===== src/rtl/paced_digit_counter.sv =====
// ---------------------------------------------------------------------------
// paced_digit_counter
//
// Multi-digit up/down counter advanced by an internal rate prescaler tick.
// There is no derived clock: everything runs on clk, and the count moves only
// on the cycle where the prescaler reaches its terminal value.
// Each digit drives an active-low 7-segment pattern.
//
// Optional feature: define PACED_COUNTER_BCD_EN to compile in decimal (BCD)
// counting, BCD wrap and load clamping. The bcd input then selects the mode.
// Without the macro the bcd input is ignored and counting is plain binary.
//
// Ports:
//   clk       - single clock, all logic on posedge
//   reset     - asynchronous, active-high reset
//   en        - count enable; low freezes the prescaler and the count
//   clr       - synchronous clear (count, prescaler, tc)
//   ld        - synchronous load of load_val
//   load_val  - value loaded on ld, 4*DIGITS bits
//   up        - 1 = count up, 0 = count down
//   bcd       - 1 = decimal digits (only with PACED_COUNTER_BCD_EN)
//   rate      - selects prescaler terminal RATE0..RATE3
//   count     - registered count value
//   tick      - registered one-cycle prescaler pulse
//   tc        - registered one-cycle flag on the step that wraps the count
//   hex       - active-low segments, digit i at [7i+6:7i], bit0=a .. bit6=g
// ---------------------------------------------------------------------------
module paced_digit_counter #(
   parameter int          DIGITS = 2,
   parameter int          DIV_W  = 28,
   parameter int unsigned RATE0  = 0,
   parameter int unsigned RATE1  = 49999999,
   parameter int unsigned RATE2  = 99999999,
   parameter int unsigned RATE3  = 199999999
) (
   input  logic                  clk,
   input  logic                  reset,
   input  logic                  en,
   input  logic                  clr,
   input  logic                  ld,
   input  logic [4*DIGITS-1:0]   load_val,
   input  logic                  up,
   input  logic                  bcd,
   input  logic [1:0]            rate,
   output logic [4*DIGITS-1:0]   count,
   output logic                  tick,
   output logic                  tc,
   output logic [7*DIGITS-1:0]   hex
);

   localparam int W = 4 * DIGITS;

   // Active-low segment pattern for one hex digit (gfedcba).
   function automatic logic [6:0] seg7(input logic [3:0] d);
      case (d)
         4'h0: seg7 = 7'b1000000;
         4'h1: seg7 = 7'b1111001;
         4'h2: seg7 = 7'b0100100;
         4'h3: seg7 = 7'b0110000;
         4'h4: seg7 = 7'b0011001;
         4'h5: seg7 = 7'b0010010;
         4'h6: seg7 = 7'b0000010;
         4'h7: seg7 = 7'b1111000;
         4'h8: seg7 = 7'b0000000;
         4'h9: seg7 = 7'b0010000;
         4'hA: seg7 = 7'b0001000;
         4'hB: seg7 = 7'b0000011;
         4'hC: seg7 = 7'b1000110;
         4'hD: seg7 = 7'b0100001;
         4'hE: seg7 = 7'b0000110;
         default: seg7 = 7'b0001110;
      endcase
   endfunction

   // ------------------------------------------------------------------------
   // Prescaler
   // ------------------------------------------------------------------------
   logic [DIV_W-1:0] pcnt;
   logic [DIV_W-1:0] term;
   logic [1:0]       rate_q;
   logic             rate_chg;
   logic             terminal;

   always_comb begin
      case (rate)
         2'd0:    term = DIV_W'(RATE0);
         2'd1:    term = DIV_W'(RATE1);
         2'd2:    term = DIV_W'(RATE2);
         default: term = DIV_W'(RATE3);
      endcase
   end

   // A rate change restarts the period, so the cycle that sees the change
   // never ticks even if pcnt happens to equal the new terminal value.
   assign rate_chg = (rate != rate_q);
   assign terminal = !rate_chg && en && (pcnt == term);

   // NOTE: sequential state uses non-blocking assignments so every register
   // samples pre-edge values regardless of statement order.
   always_ff @(posedge clk or posedge reset) begin
      if (reset) begin
         pcnt   <= '0;
         rate_q <= 2'd0;
         tick   <= 1'b0;
      end else begin
         rate_q <= rate;
         tick   <= terminal;
         if (clr || rate_chg || terminal)
            pcnt <= '0;
         else if (en)
            pcnt <= pcnt + 1'b1;
      end
   end

   // ------------------------------------------------------------------------
   // Next count on a step, and whether that step wraps the full count
   // ------------------------------------------------------------------------
   logic [W-1:0] stepped;
   logic         wrap;
   logic [W-1:0] load_eff;

`ifdef PACED_COUNTER_BCD_EN
   logic       carry;
   logic [3:0] dig;

   // NOTE: every combinational output gets a default before any branch so
   // no path leaves it unassigned (which would infer a latch).
   always_comb begin
      stepped = up ? count + 1'b1 : count - 1'b1;
      wrap    = up ? &count : ~|count;
      carry   = 1'b1;
      dig     = 4'h0;
      if (bcd) begin
         // Ripple through the digits; carry out of the top digit is the wrap.
         for (int i = 0; i < DIGITS; i++) begin
            dig = count[4*i +: 4];
            if (carry) begin
               if (up) begin
                  // >= 9 also folds any stray non-decimal nibble back to 0.
                  if (dig >= 4'd9) dig = 4'd0;
                  else begin
                     dig   = dig + 4'd1;
                     carry = 1'b0;
                  end
               end else begin
                  if (dig == 4'd0) dig = 4'd9;
                  else begin
                     dig   = dig - 4'd1;
                     carry = 1'b0;
                  end
               end
            end
            stepped[4*i +: 4] = dig;
         end
         wrap = carry;
      end
   end

   always_comb begin
      load_eff = load_val;
      if (bcd) begin
         for (int i = 0; i < DIGITS; i++)
            if (load_val[4*i +: 4] > 4'd9) load_eff[4*i +: 4] = 4'd9;
      end
   end
`else
   logic unused_bcd;
   assign unused_bcd = bcd;

   always_comb begin
      stepped = up ? count + 1'b1 : count - 1'b1;
      wrap    = up ? &count : ~|count;
   end

   assign load_eff = load_val;
`endif

   // ------------------------------------------------------------------------
   // Count register: clr > ld > step > hold
   // ------------------------------------------------------------------------
   always_ff @(posedge clk or posedge reset) begin
      if (reset) begin
         count <= '0;
         tc    <= 1'b0;
      end else if (clr) begin
         count <= '0;
         tc    <= 1'b0;
      end else if (ld) begin
         count <= load_eff;
         tc    <= 1'b0;
      end else if (terminal) begin
         count <= stepped;
         tc    <= wrap;
      end else begin
         tc    <= 1'b0;
      end
   end

   // ------------------------------------------------------------------------
   // Segment decode, combinational from count
   // ------------------------------------------------------------------------
   for (genvar g = 0; g < DIGITS; g++) begin : g_seg
      assign hex[7*g +: 7] = seg7(count[4*g +: 4]);
   end

endmodule


===== config.mk =====
export PLATFORM = asap7
export DESIGN_NAME = paced_digit_counter
export DESIGN_NICKNAME = d
export VERILOG_FILES = /design/src/rtl/paced_digit_counter.sv
export SDC_FILE = /design/constraint.sdc
export NUM_CORES = 1
export LEC_CHECK = 0
export ABC_AREA = 1
export BUFFER_PORTS_ARGS = -buffer_cell BUFx2_ASAP7_75t_R
export CAP_MARGIN = 5
export CORE_UTILIZATION = 55
export CORNER = BC
export DETAILED_ROUTE_END_ITERATION = 6
export GPL_TIMING_DRIVEN = 0
export PLACE_DENSITY_LB_ADDON = 0.2
export SETUP_SLACK_MARGIN = 5.0
export SLEW_MARGIN = 20
export SYNTH_ARGS = -nofsm -noshare
export SYNTH_HDL_FRONTEND = slang
export SYNTH_SLANG_ARGS = --single-unit

===== constraint.sdc =====
# times in ps, capacitances in fF
create_clock -name clk -period 620 [get_ports clk]
set_input_delay 31 -clock clk [delete_from_list [all_inputs] [get_ports clk]]
set_output_delay 31 -clock clk [all_outputs]
set_load 10 [all_outputs]

==> out/metrics.yaml, run 1 <==
cells_and_area:
  final_nets: 599
  fin_area_sq_um: 68.10
  stdcell_count: 658
  layout_common_cells: "BUFx2 (67), NOR2x1 (65), INVx1 (62)"
  insertedDiodeCount: 0
  area_delta_synth_final_pct: 12.77
  layout_commonest_cell: "BUFx2"
  drive_above_1_share_pct: 29.04
cts:
  cts_tree: "built"
  cts_root_buf: "BUFx2"
  cts.htree.levels: 2
  cts_resized: 0
  postCtsSetupBuffers: 0
  clock_sinks: 40
  cts_buffers: 5
  clk_pin_slew_ps: 30
  clk_latency_ps: 41
  max-clock-path-buffers: 2
critical_path:
  critPathLaunchType: "register"
  reg2reg_to: "pcnt[20]"
  required_ps: 589
  cp-startpoint: "count[0]"
  crit_end: "hex[3]"
  r2r_cells: 9
  r2r-start: "pcnt[15]"
  arrival_ps: 234
  endpoint_kind: "output port"
  critical_path_class: "reg -> out"
  rrSetupSlack_ps: 370
  path_max_fanout: 9
grt:
  grt_pass1_wl_mm: 1.879
  grt.overflow.total: 0
  grt_usage_pct: 9.258
  grt_max_degree: 41
  grt_pass1_vias: 4062
synthesis:
  yosys_register_bits: 40
  syn_area_per_cell_sq_um: 0.1222
  async_reset_ff_share_pct: 100.0
  netlist_area_sq_um: 60.39
  syn_inst: 494
  synthDistinctLibCells: 34
  synth_ff_type: "DFFASRHQNx1"
  yosys_warnings: 1
  synth_seq_area_share_pct: 25.11
timing:
  fin_crit_sh_pct: 42.82
  maxSlewViolCount: 0
  skew_ps: 4.610
  period_minus_slack_ps: 265.5
  tns_ps: 0
  finalSetupViolCount: 0
  rsz0062_at_grt: "no"
  hold_slack_ps: 11.01
  final_hold_viol_count: 0
  worst_pin_slew_ps: 134.3
  worst_slack_ps: 354.5
  relSlewSlack_pct: 58.03
  max_freq_ghz: 3.767
drt:
  vias_per_cell: 6.547
  drt_wl_total_mm: 1.126
  dr_total_vias: 4308
  antenna_left: 0
  drtIter0Drc: 56
  drc_errors: 0
  dr.pass1.iters: 3
  wl_per_cell_um: 1.711
pwr:
  vdd_ir_drop_max_mv: 2.514
  power.leakage_nw: 36.52
  p_int_w: 0.0001413
  clockPowerShare_pct: 22.0
  comb_power_share_pct: 55.1
  p_sw_share_pct: 47.77
  power.switching_w: 0.0001293
  cellPowerDensity_mw_per_mm2: 3974
  power_frac_seq_pct: 22.9
die:
  die_width_um: 12.48
  core-area_sq_um: 106.9
  row_count: 38
  die_h_um: 12.48
  pin_count: 41
  dieArea_sq_um: 155.7
  start_util_pct: 56.48
outcome:
  outcome: "finished clean"
placement:
  hpwl_um: 906.1
  post-place-ws_ps: 369.8
  port_buffers: 37
  dpl.cell_count: 646
  place_area_sq_um: 67.01
  routabilityCongestion: 0.5756
min_path:
  hold_path.class: "in -> reg"
  hp-start: "load_val[7]"
run:
  drv_cap: 0
## worst max-delay path, cell delays in order, from the launching register on
cell and delay [ps]:
DFFASRHQNx1 53, BUFx2 27, INVx1 19, AO21x1 21, OA211x2 27, OR3x1 19
BUFx2 25
## metrics by stage
| step | utilization, % | power, W |
|---|---|---|
| final | 63.69 | 0.0002706 |
| after global routing | 63.69 | 0.0002798 |
| after CTS | 63.68 | 0.0002721 |
| after detailed placement | 62.67 | 0.0002125 |
| after global placement | 62.67 | 0.0002115 |
| after floorplan | - | 0.0001913 |
## layout make-up
cell class | count | area (sq um)
Tie cell | 40 | 1.750
Multi-Input combinational cell | 361 | 39.61
Tap cell | 76 | 2.216
Fill cell | 570 | 38.83
Sequential cell | 40 | 15.16
Timing Repair Buffer | 41 | 2.989
Clock buffer | 7 | 0.7144
Clock inverter | 1 | 0.07290
Inverter | 65 | 2.887
Buffer | 27 | 2.697
## layer usage
metal | wire length [um] | part of all wire, % | up-vias | GRT usage, %
M1 | - | - | 1725 | -
M2 | 396 | 35 | 2341 | 19.81
M3 | 611 | 54 | 228 | 21.13
M4 | 100 | 8.9 | 14 | 1.859
M5 | 17 | 1.5 | 0 | 1.733
M6 | 0 | 0 | 0 | 0
M7 | 0 | 0 | - | 0
## cells in the mapped netlist, types with 2 or more instances
master | number | area, sq um
OA21x2 | 12 | 1.225
INVx1 | 63 | 2.756
NAND2x2 | 5 | 0.7290
XOR2x1 | 2 | 0.3499
NAND2x1 | 54 | 4.724
AND4x1 | 8 | 0.8165
NAND3x1 | 15 | 2.406
OR3x1 | 3 | 0.2624
NOR3x2 | 2 | 0.5832
AO32x1 | 9 | 1.050
NOR2x1 | 65 | 5.686
OAI21x1 | 22 | 2.566
OA211x2 | 7 | 0.8165
AND3x1 | 31 | 2.712
BUFx6f | 2 | 0.2916
BUFx12f | 3 | 0.7873
DFFASRHQNx1 | 40 | 15.16
AO21x1 | 20 | 1.750
AND2x2 | 24 | 2.100
NOR2x2 | 12 | 1.750
NOR3x1 | 13 | 2.085
BUFx2 | 21 | 1.531
XNOR2x2 | 5 | 0.8019
OR4x1 | 3 | 0.3062
XOR2x2 | 21 | 3.368
INVx2 | 2 | 0.1166
AOI21x1 | 23 | 2.683
## kinds of logic after synthesis
| logic type | share of synthesized area (%) |
|---|---|
| AND/OR/NAND/NOR | 40.83 |
| AO/OA/AOI/OAI | 16.95 |
| buffers and inverters | 9.223 |
| flip-flops | 25.11 |
| XOR/XNOR | 7.484 |
| adder cells (fa/ha/maj) | 0.3380 |
| other | 0.07243 |
## flip-flops by register name (all words and copies together), names as in the netlist
signal  flops
tick        1
rate_q      2
count       8
tc          1
pcnt       28
## timing repair
item / 4_1_cts / 5_1_grt
endpoints found under the setup margin: 0 / 0
endpoints found under the hold margin: 2 / 0
hold buffers: 4 / 0
## power by group through the flow
| stage | logic [W] | registers, W | clock network (W) |
|---|---|---|---|
| final | 0.000149 | 0.0000619 | 0.0000595 |
| after CTS | 0.000149 | 0.0000620 | 0.0000607 |
| after global placement | 0.000148 | 0.0000638 | 0 |
| after detailed placement | 0.000149 | 0.0000639 | 0 |
| after global routing | 0.000154 | 0.0000621 | 0.0000632 |
| after floorplan | 0.000128 | 0.0000637 | 0 |
## worst min path at each step
| stage | cells past startpoint | slack, ps | to |
|---|---|---|---|
| 6_report | 4 | 11 | count[7] |
| 5_1_grt | 3 | 9 | rate_q[1] |
| 4_1_cts | 4 | 11 | count[7] |
| 3_5_place_dp | 1 | 34 | rate_q[1] |
| 3_3_place_gp | 1 | 34 | rate_q[1] |
| 2_1_floorplan | 0 | 21 | rate_q[0] |
(Power assumes the default switching activity.)
==> run 2, diff against run 1 <==
- ABC_AREA: 1 -> 0
- CORE_UTILIZATION: 55 -> 54
- clock period: 620 -> 240 ps (I/O delays scaled with it)
==> run 2 against run 1 <==
Combinational power grew 120%. Largest power group unchanged. Core utilization grew 4.1 points. Via count shrank 16%.
==> out/metrics.yaml, run 2 <==
outcome:
  outcome: "finished clean"
die:
  row_count: 34  # -11%
  core-area_sq_um: 84.77  # -21%
  start_util_pct: 54.83  # -1.6 points
  die_width_um: 11.28  # -9.6%
  die_h_um: 11.28  # -9.6%
  dieArea_sq_um: 127.2  # -18%
  pin_count: 41  # unchanged
timing:
  period_minus_slack_ps: 239.1
  rsz0062_at_grt: "yes"
  final_hold_viol_count: 0  # unchanged
  worst_pin_slew_ps: 66.15  # -68.16 ps
  fin_crit_sh_pct: 99.62
  max_freq_ghz: 4.182
  relSlewSlack_pct: 79.33  # +21 points
  skew_ps: 4.259  # -0.3510 ps
  worst_slack_ps: 0.9051  # -353.6 ps
  maxSlewViolCount: 0  # unchanged
  finalSetupViolCount: 0  # unchanged
cells_and_area:
  seqCellArea_sq_um: 15.16  # unchanged
  area_delta_synth_final_pct: 23.56
  largest_registers: "pcnt (28), count (8), rate_q (2)"
  regMostFlops: "pcnt"
  fillCellCount: 471  # -17%
  final_nets: 489  # -18%
  largest_register_ffs: 28  # unchanged
  layout_commonest_cell: "BUFx2"
  drive_above_1_share_pct: 44.70  # +16 points
  layout_common_cells: "BUFx2 (67), DFFASRHQNx1 (40), TIEHIx1 (40)"
  stdcell_count: 540  # -18%
  insertedDiodeCount: 0  # unchanged
  multi_input_area_sq_um: 27.75  # -30%
critical_path:
  path_max_fanout: 7  # -2
  arrival_ps: 266  # +31 ps
  required_ps: 267  # -322 ps
  critPathLaunchType: "register"
  endpoint_kind: "register"
  r2r_cells: 6  # -3
  critical_path_class: "reg -> reg"
synthesis:
  yosys_warnings: 1  # unchanged
  syn_inst: 349  # -29%
  yosys-top-cells-count: "DFFASRHQNx1 (40), INVx1 (35), AO21x1 (24)"
  synthDistinctLibCells: 41  # +21%
  synth_seq_area_share_pct: 32.62  # +7.5 points
  synth_top_cell_area_share_pct: 32.62  # +7.5 points
  yosys_register_bits: 40  # unchanged
  netlist_area_sq_um: 46.48  # -23%
  yosysMostFrequentCell: "DFFASRHQNx1"
  synth_ff_type: "DFFASRHQNx1"
  yosys-top-cells-area: "DFFASRHQNx1 (33%), XNOR2x2 (5.2%), AO21x1 (4.5%), OA211x2 (3.8%), OAI21x1 (3.8%)"
  async_reset_ff_share_pct: 100.0  # unchanged
  syn_area_per_cell_sq_um: 0.1332  # +8.9%
  synth_area_leader_cell: "DFFASRHQNx1"
cts:
  clk_latency_ps: 40  # -2 ps
  cts.htree.levels: 2  # unchanged
  cts_root_buf: "BUFx2"
  cts_buffers: 5  # unchanged
  clock_sinks: 40  # unchanged
  clk_pin_slew_ps: 29  # about the same
  max-clock-path-buffers: 2  # unchanged
  cts_tree: "built"
min_path:
  min_path_cells: 3  # -1
  hold_path.class: "in -> reg"
placement:
  post-place-ws_ps: -13.21  # -383.0 ps
  routabilityCongestion: 0.5327  # -7.5%
  port_buffers: 38  # +2.7%
  hpwl_um: 666.8  # -26%
  dpl.cell_count: 494  # -24%
drt:
  dr_total_vias: 3632  # -16%
  dr.pass1.iters: 4  # +1
  vias_per_cell: 6.726  # +2.7%
  drc_errors: 0  # unchanged
  wl_per_cell_um: 1.693  # -1.1%
  drtIter0Drc: 89  # +59%
  drt_wl_total_um: 914  # -19%
  antenna_left: 0  # unchanged
grt:
  grt_pass1_vias: 3275  # -19%
  grt.overflow.total: 0  # unchanged
  grt_usage_pct: 8.906  # -0.35 points
  grt_pass1_wl_mm: 1.479  # -21%
  grt_max_degree: 41  # unchanged
pwr:
  cellPowerDensity_mw_per_mm2: 10970  # +180%
  vdd_ir_drop_max_mv: 3.967  # +58%
  power.leakage_nw: 34.71  # -4.9%
run:
  drv_cap: 0  # unchanged
[run 2: changes by cell type in the layout (fill, tap and decap cells not counted), moves of 12 or more]
cell,delta
NOR2x1,-46
NAND2x1,-42
INVx1,-30
BUFx3,+26
AOI21x1,-20
AND3x1,-16
NAND3x1,-14
NOR3x1,-13
NOR2x2,-12
XOR2x2,-12
[run 2: path summary, 6_finish.rpt]
| check | startpoint | end | slack, ps |
|---|---|---|---|
| min reg2reg | pcnt[1] | pcnt[1] | 50 |
| max reg2reg | pcnt[6] | pcnt[20] | 0.9 |
| min | rate[1] | rate_q[1] | 2 |
| max in group asynchronous | reset | pcnt[21] | 156 |
| min in group asynchronous | reset | pcnt[5] | 4 |
| max | pcnt[6] | pcnt[20] | 0.9 |
[run 2: layout make-up]
type                            instances  area share [%]
Buffer                                 22           3.910
Inverter                               35           2.742
Tap cell                               68           3.453
Sequential cell                        40           26.40
Timing Repair Buffer                   76           10.84
Clock inverter                          1          0.1269
Multi-Input combinational cell        251           48.31
Clock buffer                            7           1.168
Tie cell                               40           3.046
[run 2: repair_timing]
item | in CTS | in global routing
hold buffers | 9 | 2
resized for setup | 4 | 4
pin swaps | 15 | 8
setup buffers | 19 | 5
cloned | 0 | 1
endpoints found under the setup margin | 30 | 28
hold endpoints to repair | 5 | 9
[run 2: per-stage QoR]
stage	setup TNS, ps	hold WS [ps]	instance area, sq um	utilization [%]	total power, W
finish	0	2.474	57.43	67.75	0.0006298
detailed placement	-123.7	17.86	53.01	62.54	0.0004740
floorplan	-3.125	2.028	48.26	-	0.0004263
CTS	-1.359	2.030	56.21	66.31	0.0006257
global route	-40.78	0.9214	57.43	67.75	0.0006492
global placement	-90.34	17.79	53.01	62.54	0.0004732
[run 2: metal layers]
layer  up-vias  wire length [um]  GRT usage, %
M7           -                 0             0
M6           0                 0             0
M2        1996               331         19.25
M4          30                67         1.647
M3         179               488         20.19
M1        1427                 -             -
M5           0                27         1.810
[run 2: worst max-delay path: stages (launching register included)]
cell and delay, ps:
DFFASRHQNx1 52, OR3x1 28, OR5x1 39, OR3x2 34, OR4x1 33, XNOR2x2 24
AND2x4 13
[run 2: power breakdown]
group,switching (W),total (W),internal (W)
sequential,0.00000574,0.000160,0.000154
combinational,0.000190,0.000322,0.000133
clock,0.0000837,0.000148,0.0000641
total,0.000279,0.000630,0.000351
[run 2: cells by family after synthesis]
group	Yosys count	share of synthesized area, %
DFF	40	32.62
AOI/OAI and AO/OA	90	21.68
xor gates and xnor gates	26	9.034
adders and majority gates	3	1.004
and+or+nand+nor	132	27.79
other	1	0.09410
buffers and inverters	57	7.779
==> run 3, diff against run 2 <==
- BUFFER_PORTS_ARGS: -buffer_cell BUFx2_ASAP7_75t_R -> not set
- CORE_UTILIZATION: 54 -> 55
- DONT_BUFFER_PORTS: not set -> 1
==> run 3 against run 2 <==
Routed wire length rose by 3.6%. Fmax rose by 2.1%. Hold slack barely moved. Sequential cell count did not move. Sequential share of layout area rose by 0.20 points. First-iteration DRC count fell by 33%. Clock skew fell by 0.21 ps. Critical path type unchanged. Design area fell by 0.74%. Cell count fell by 2.6%.
==> out/metrics.yaml, run 3 (same netlist as run 2, synthesis figures left out) <==
cts:
  max-clock-path-buffers: 2  # unchanged
  cts_tree: "built"
  cts_root_buf: "BUFx2"
  cts_buffers: 5  # unchanged
  clock_sinks: 40  # unchanged
  cts.htree.levels: 2  # unchanged
  clk_latency_ps: 40  # about the same
  clk_pin_slew_ps: 28  # about the same
grt:
  grt_pass1_wl_mm: 1.497  # +1.2%
  grt_max_degree: 41  # unchanged
  grt.overflow.total: 0  # unchanged
  grt_pass1_vias: 3273  # -0.061%
  grt_usage_pct: 9.151  # +0.24 points
die:
  die_h_um: 11.19  # -0.75%
  pin_count: 41  # unchanged
  core-area_sq_um: 81.31  # -4.1%
  start_util_pct: 57.16  # +2.3 points
  row_count: 33  # -2.9%
  die_width_um: 11.19  # -0.75%
  dieArea_sq_um: 125.3  # -1.5%
critical_path:
  required_ps: 269  # +2 ps
  endpoint_kind: "register"
  critical_path_class: "reg -> reg"
  path_max_fanout: 6  # -1
  arrival_ps: 263  # -3 ps
  critPathLaunchType: "register"
placement:
  place_area_sq_um: 50.18  # -5.3%
  hpwl_um: 655.5  # -1.7%
  post-place-ws_ps: -13.73  # -0.5204 ps
  dpl.cell_count: 454  # -8.1%
  routabilityCongestion: 0.5317  # -0.19%
  port_buffers: 0  # -100%
min_path:
  hold_path.class: "in -> reg"
cells_and_area:
  drive_above_1_share_pct: 45.65  # +0.95 points
  fin_area_sq_um: 57.01  # -0.74%
  insertedDiodeCount: 0  # unchanged
  multi_input_area_sq_um: 27.76  # about the same
  final_nets: 477  # -2.5%
  largest_register_ffs: 28  # unchanged
  largest_registers: "pcnt (28), count (8), rate_q (2)"
  stdcell_count: 526  # -2.6%
  seqCellArea_sq_um: 15.16  # unchanged
  layout_commonest_cell: "BUFx2"
  regMostFlops: "pcnt"
  layout_common_cells: "BUFx2 (41), DFFASRHQNx1 (40), TIEHIx1 (40)"
  area_delta_synth_final_pct: 22.65
  fillCellCount: 440  # -6.6%
timing:
  worst_slack_ps: 5.764  # +4.859 ps
  relSlewSlack_pct: 76.16  # -3.2 points
  tns_ps: 0  # unchanged
  skew_ps: 4.046  # -0.2126 ps
  rsz0062_at_grt: "yes"
  max_freq_ghz: 4.269  # +2.1%
  finalSetupViolCount: 0  # unchanged
  final_hold_viol_count: 0  # unchanged
  period_minus_slack_ps: 234.2  # -4.859 ps
  hold_slack_ps: 2.464  # -0.01010 ps
  worst_pin_slew_ps: 76.28  # +10.13 ps
  fin_crit_sh_pct: 97.60  # -2.0 points
  maxSlewViolCount: 0  # unchanged
drt:
  wl_m3_um: 512  # +4.9%
  antenna_left: 0  # unchanged
  drt_wl_total_um: 947  # +3.6%
  drtIter0Drc: 60  # -33%
  wl_m4_um: 85  # +27%
  vias_per_cell: 6.842  # +1.7%
  wl_per_cell_um: 1.800  # +6.4%
  drc_errors: 0  # unchanged
  wl_m2_um: 319  # -3.6%
  topRoutingLayerUsed: "M5"
  dr_total_vias: 3599  # -0.91%
  dr.pass1.iters: 4  # unchanged
pwr:
  cellPowerDensity_mw_per_mm2: 10780  # -1.7%
  vdd_ir_drop_max_mv: 3.620  # -8.7%
  power.leakage_nw: 35.82  # +3.2%
run:
  drv_cap: 0  # unchanged
outcome:
  outcome: "finished clean"
[run 3: changes by cell type in the layout (fill, tap and decap cells not counted), moves of 2 or more]
cell and change:
BUFx2 -26, INVx3 +2, INVx4 +2, AO22x1 -2
AO22x2 +2, AO32x1 -4, AO32x2 +4, BUFx3 +12
INVx1 -4
[run 3: final cells by class]
type | count | area share [%]
well taps | 66 | 3.376
tie cells | 40 | 3.069
clock buffers | 6 | 1.049
inverters | 35 | 2.967
multi-input cells | 251 | 48.70
flip-flops and latches | 40 | 26.60
clock inverters | 2 | 0.2813
plain buffers | 22 | 4.143
repair buffers | 64 | 9.821
[run 3: metrics by stage]
stage | util (%) | power [W]
after global placement | 61.72 | 0.0004425
after global routing | 70.11 | 0.0006340
after CTS | 67.13 | 0.0006062
after detailed placement | 61.72 | 0.0004442
final | 70.11 | 0.0006143
after floorplan | - | 0.0004263
[run 3: critical path, cell delays in order (launching register included)]
cell and delay (ps):
DFFASRHQNx1 49, OR3x1 27, OR5x1 39, OR3x2 33
OR4x1 35, XNOR2x2 24, AND2x4 13
[run 3: per-layer routing]
metal | up-vias | track usage, %
M5 | 0 | 2.461
M3 | 186 | 20.80
M1 | 1403 | -
M7 | - | 0
M6 | 0 | 0
M4 | 32 | 2.045
M2 | 1978 | 18.77
[run 3: where the power goes]
group	internal [W]	switching [W]
Sequential	0.000154	0.00000508
Clock	0.0000617	0.0000884
Combinational	0.000119	0.000186
Total	0.000335	0.000279
[run 3: repair_timing]
action / CTS / global route
resized for setup: 12 / 14
setup buffers: 25 / 11
hold buffers: 17 / 6
cloned: 0 / 3
pin swaps: 2 / 9
endpoints found under the hold margin: 9 / 42
endpoints found under the setup margin: 38 / 33
[run 3: worst paths after layout]
kind | startpoint | to | slack (ps) | depth (start not counted)
worst min-delay path | en | pcnt[1] | 2 | 4
worst min register to register | pcnt[7] | pcnt[7] | 57 | 2
min in group asynchronous | reset | tc | 13 | 5
worst max register to register | pcnt[5] | pcnt[20] | 6 | 6
max in group asynchronous | reset | pcnt[19] | 206 | 5
worst max-delay path | pcnt[5] | pcnt[20] | 6 | 6
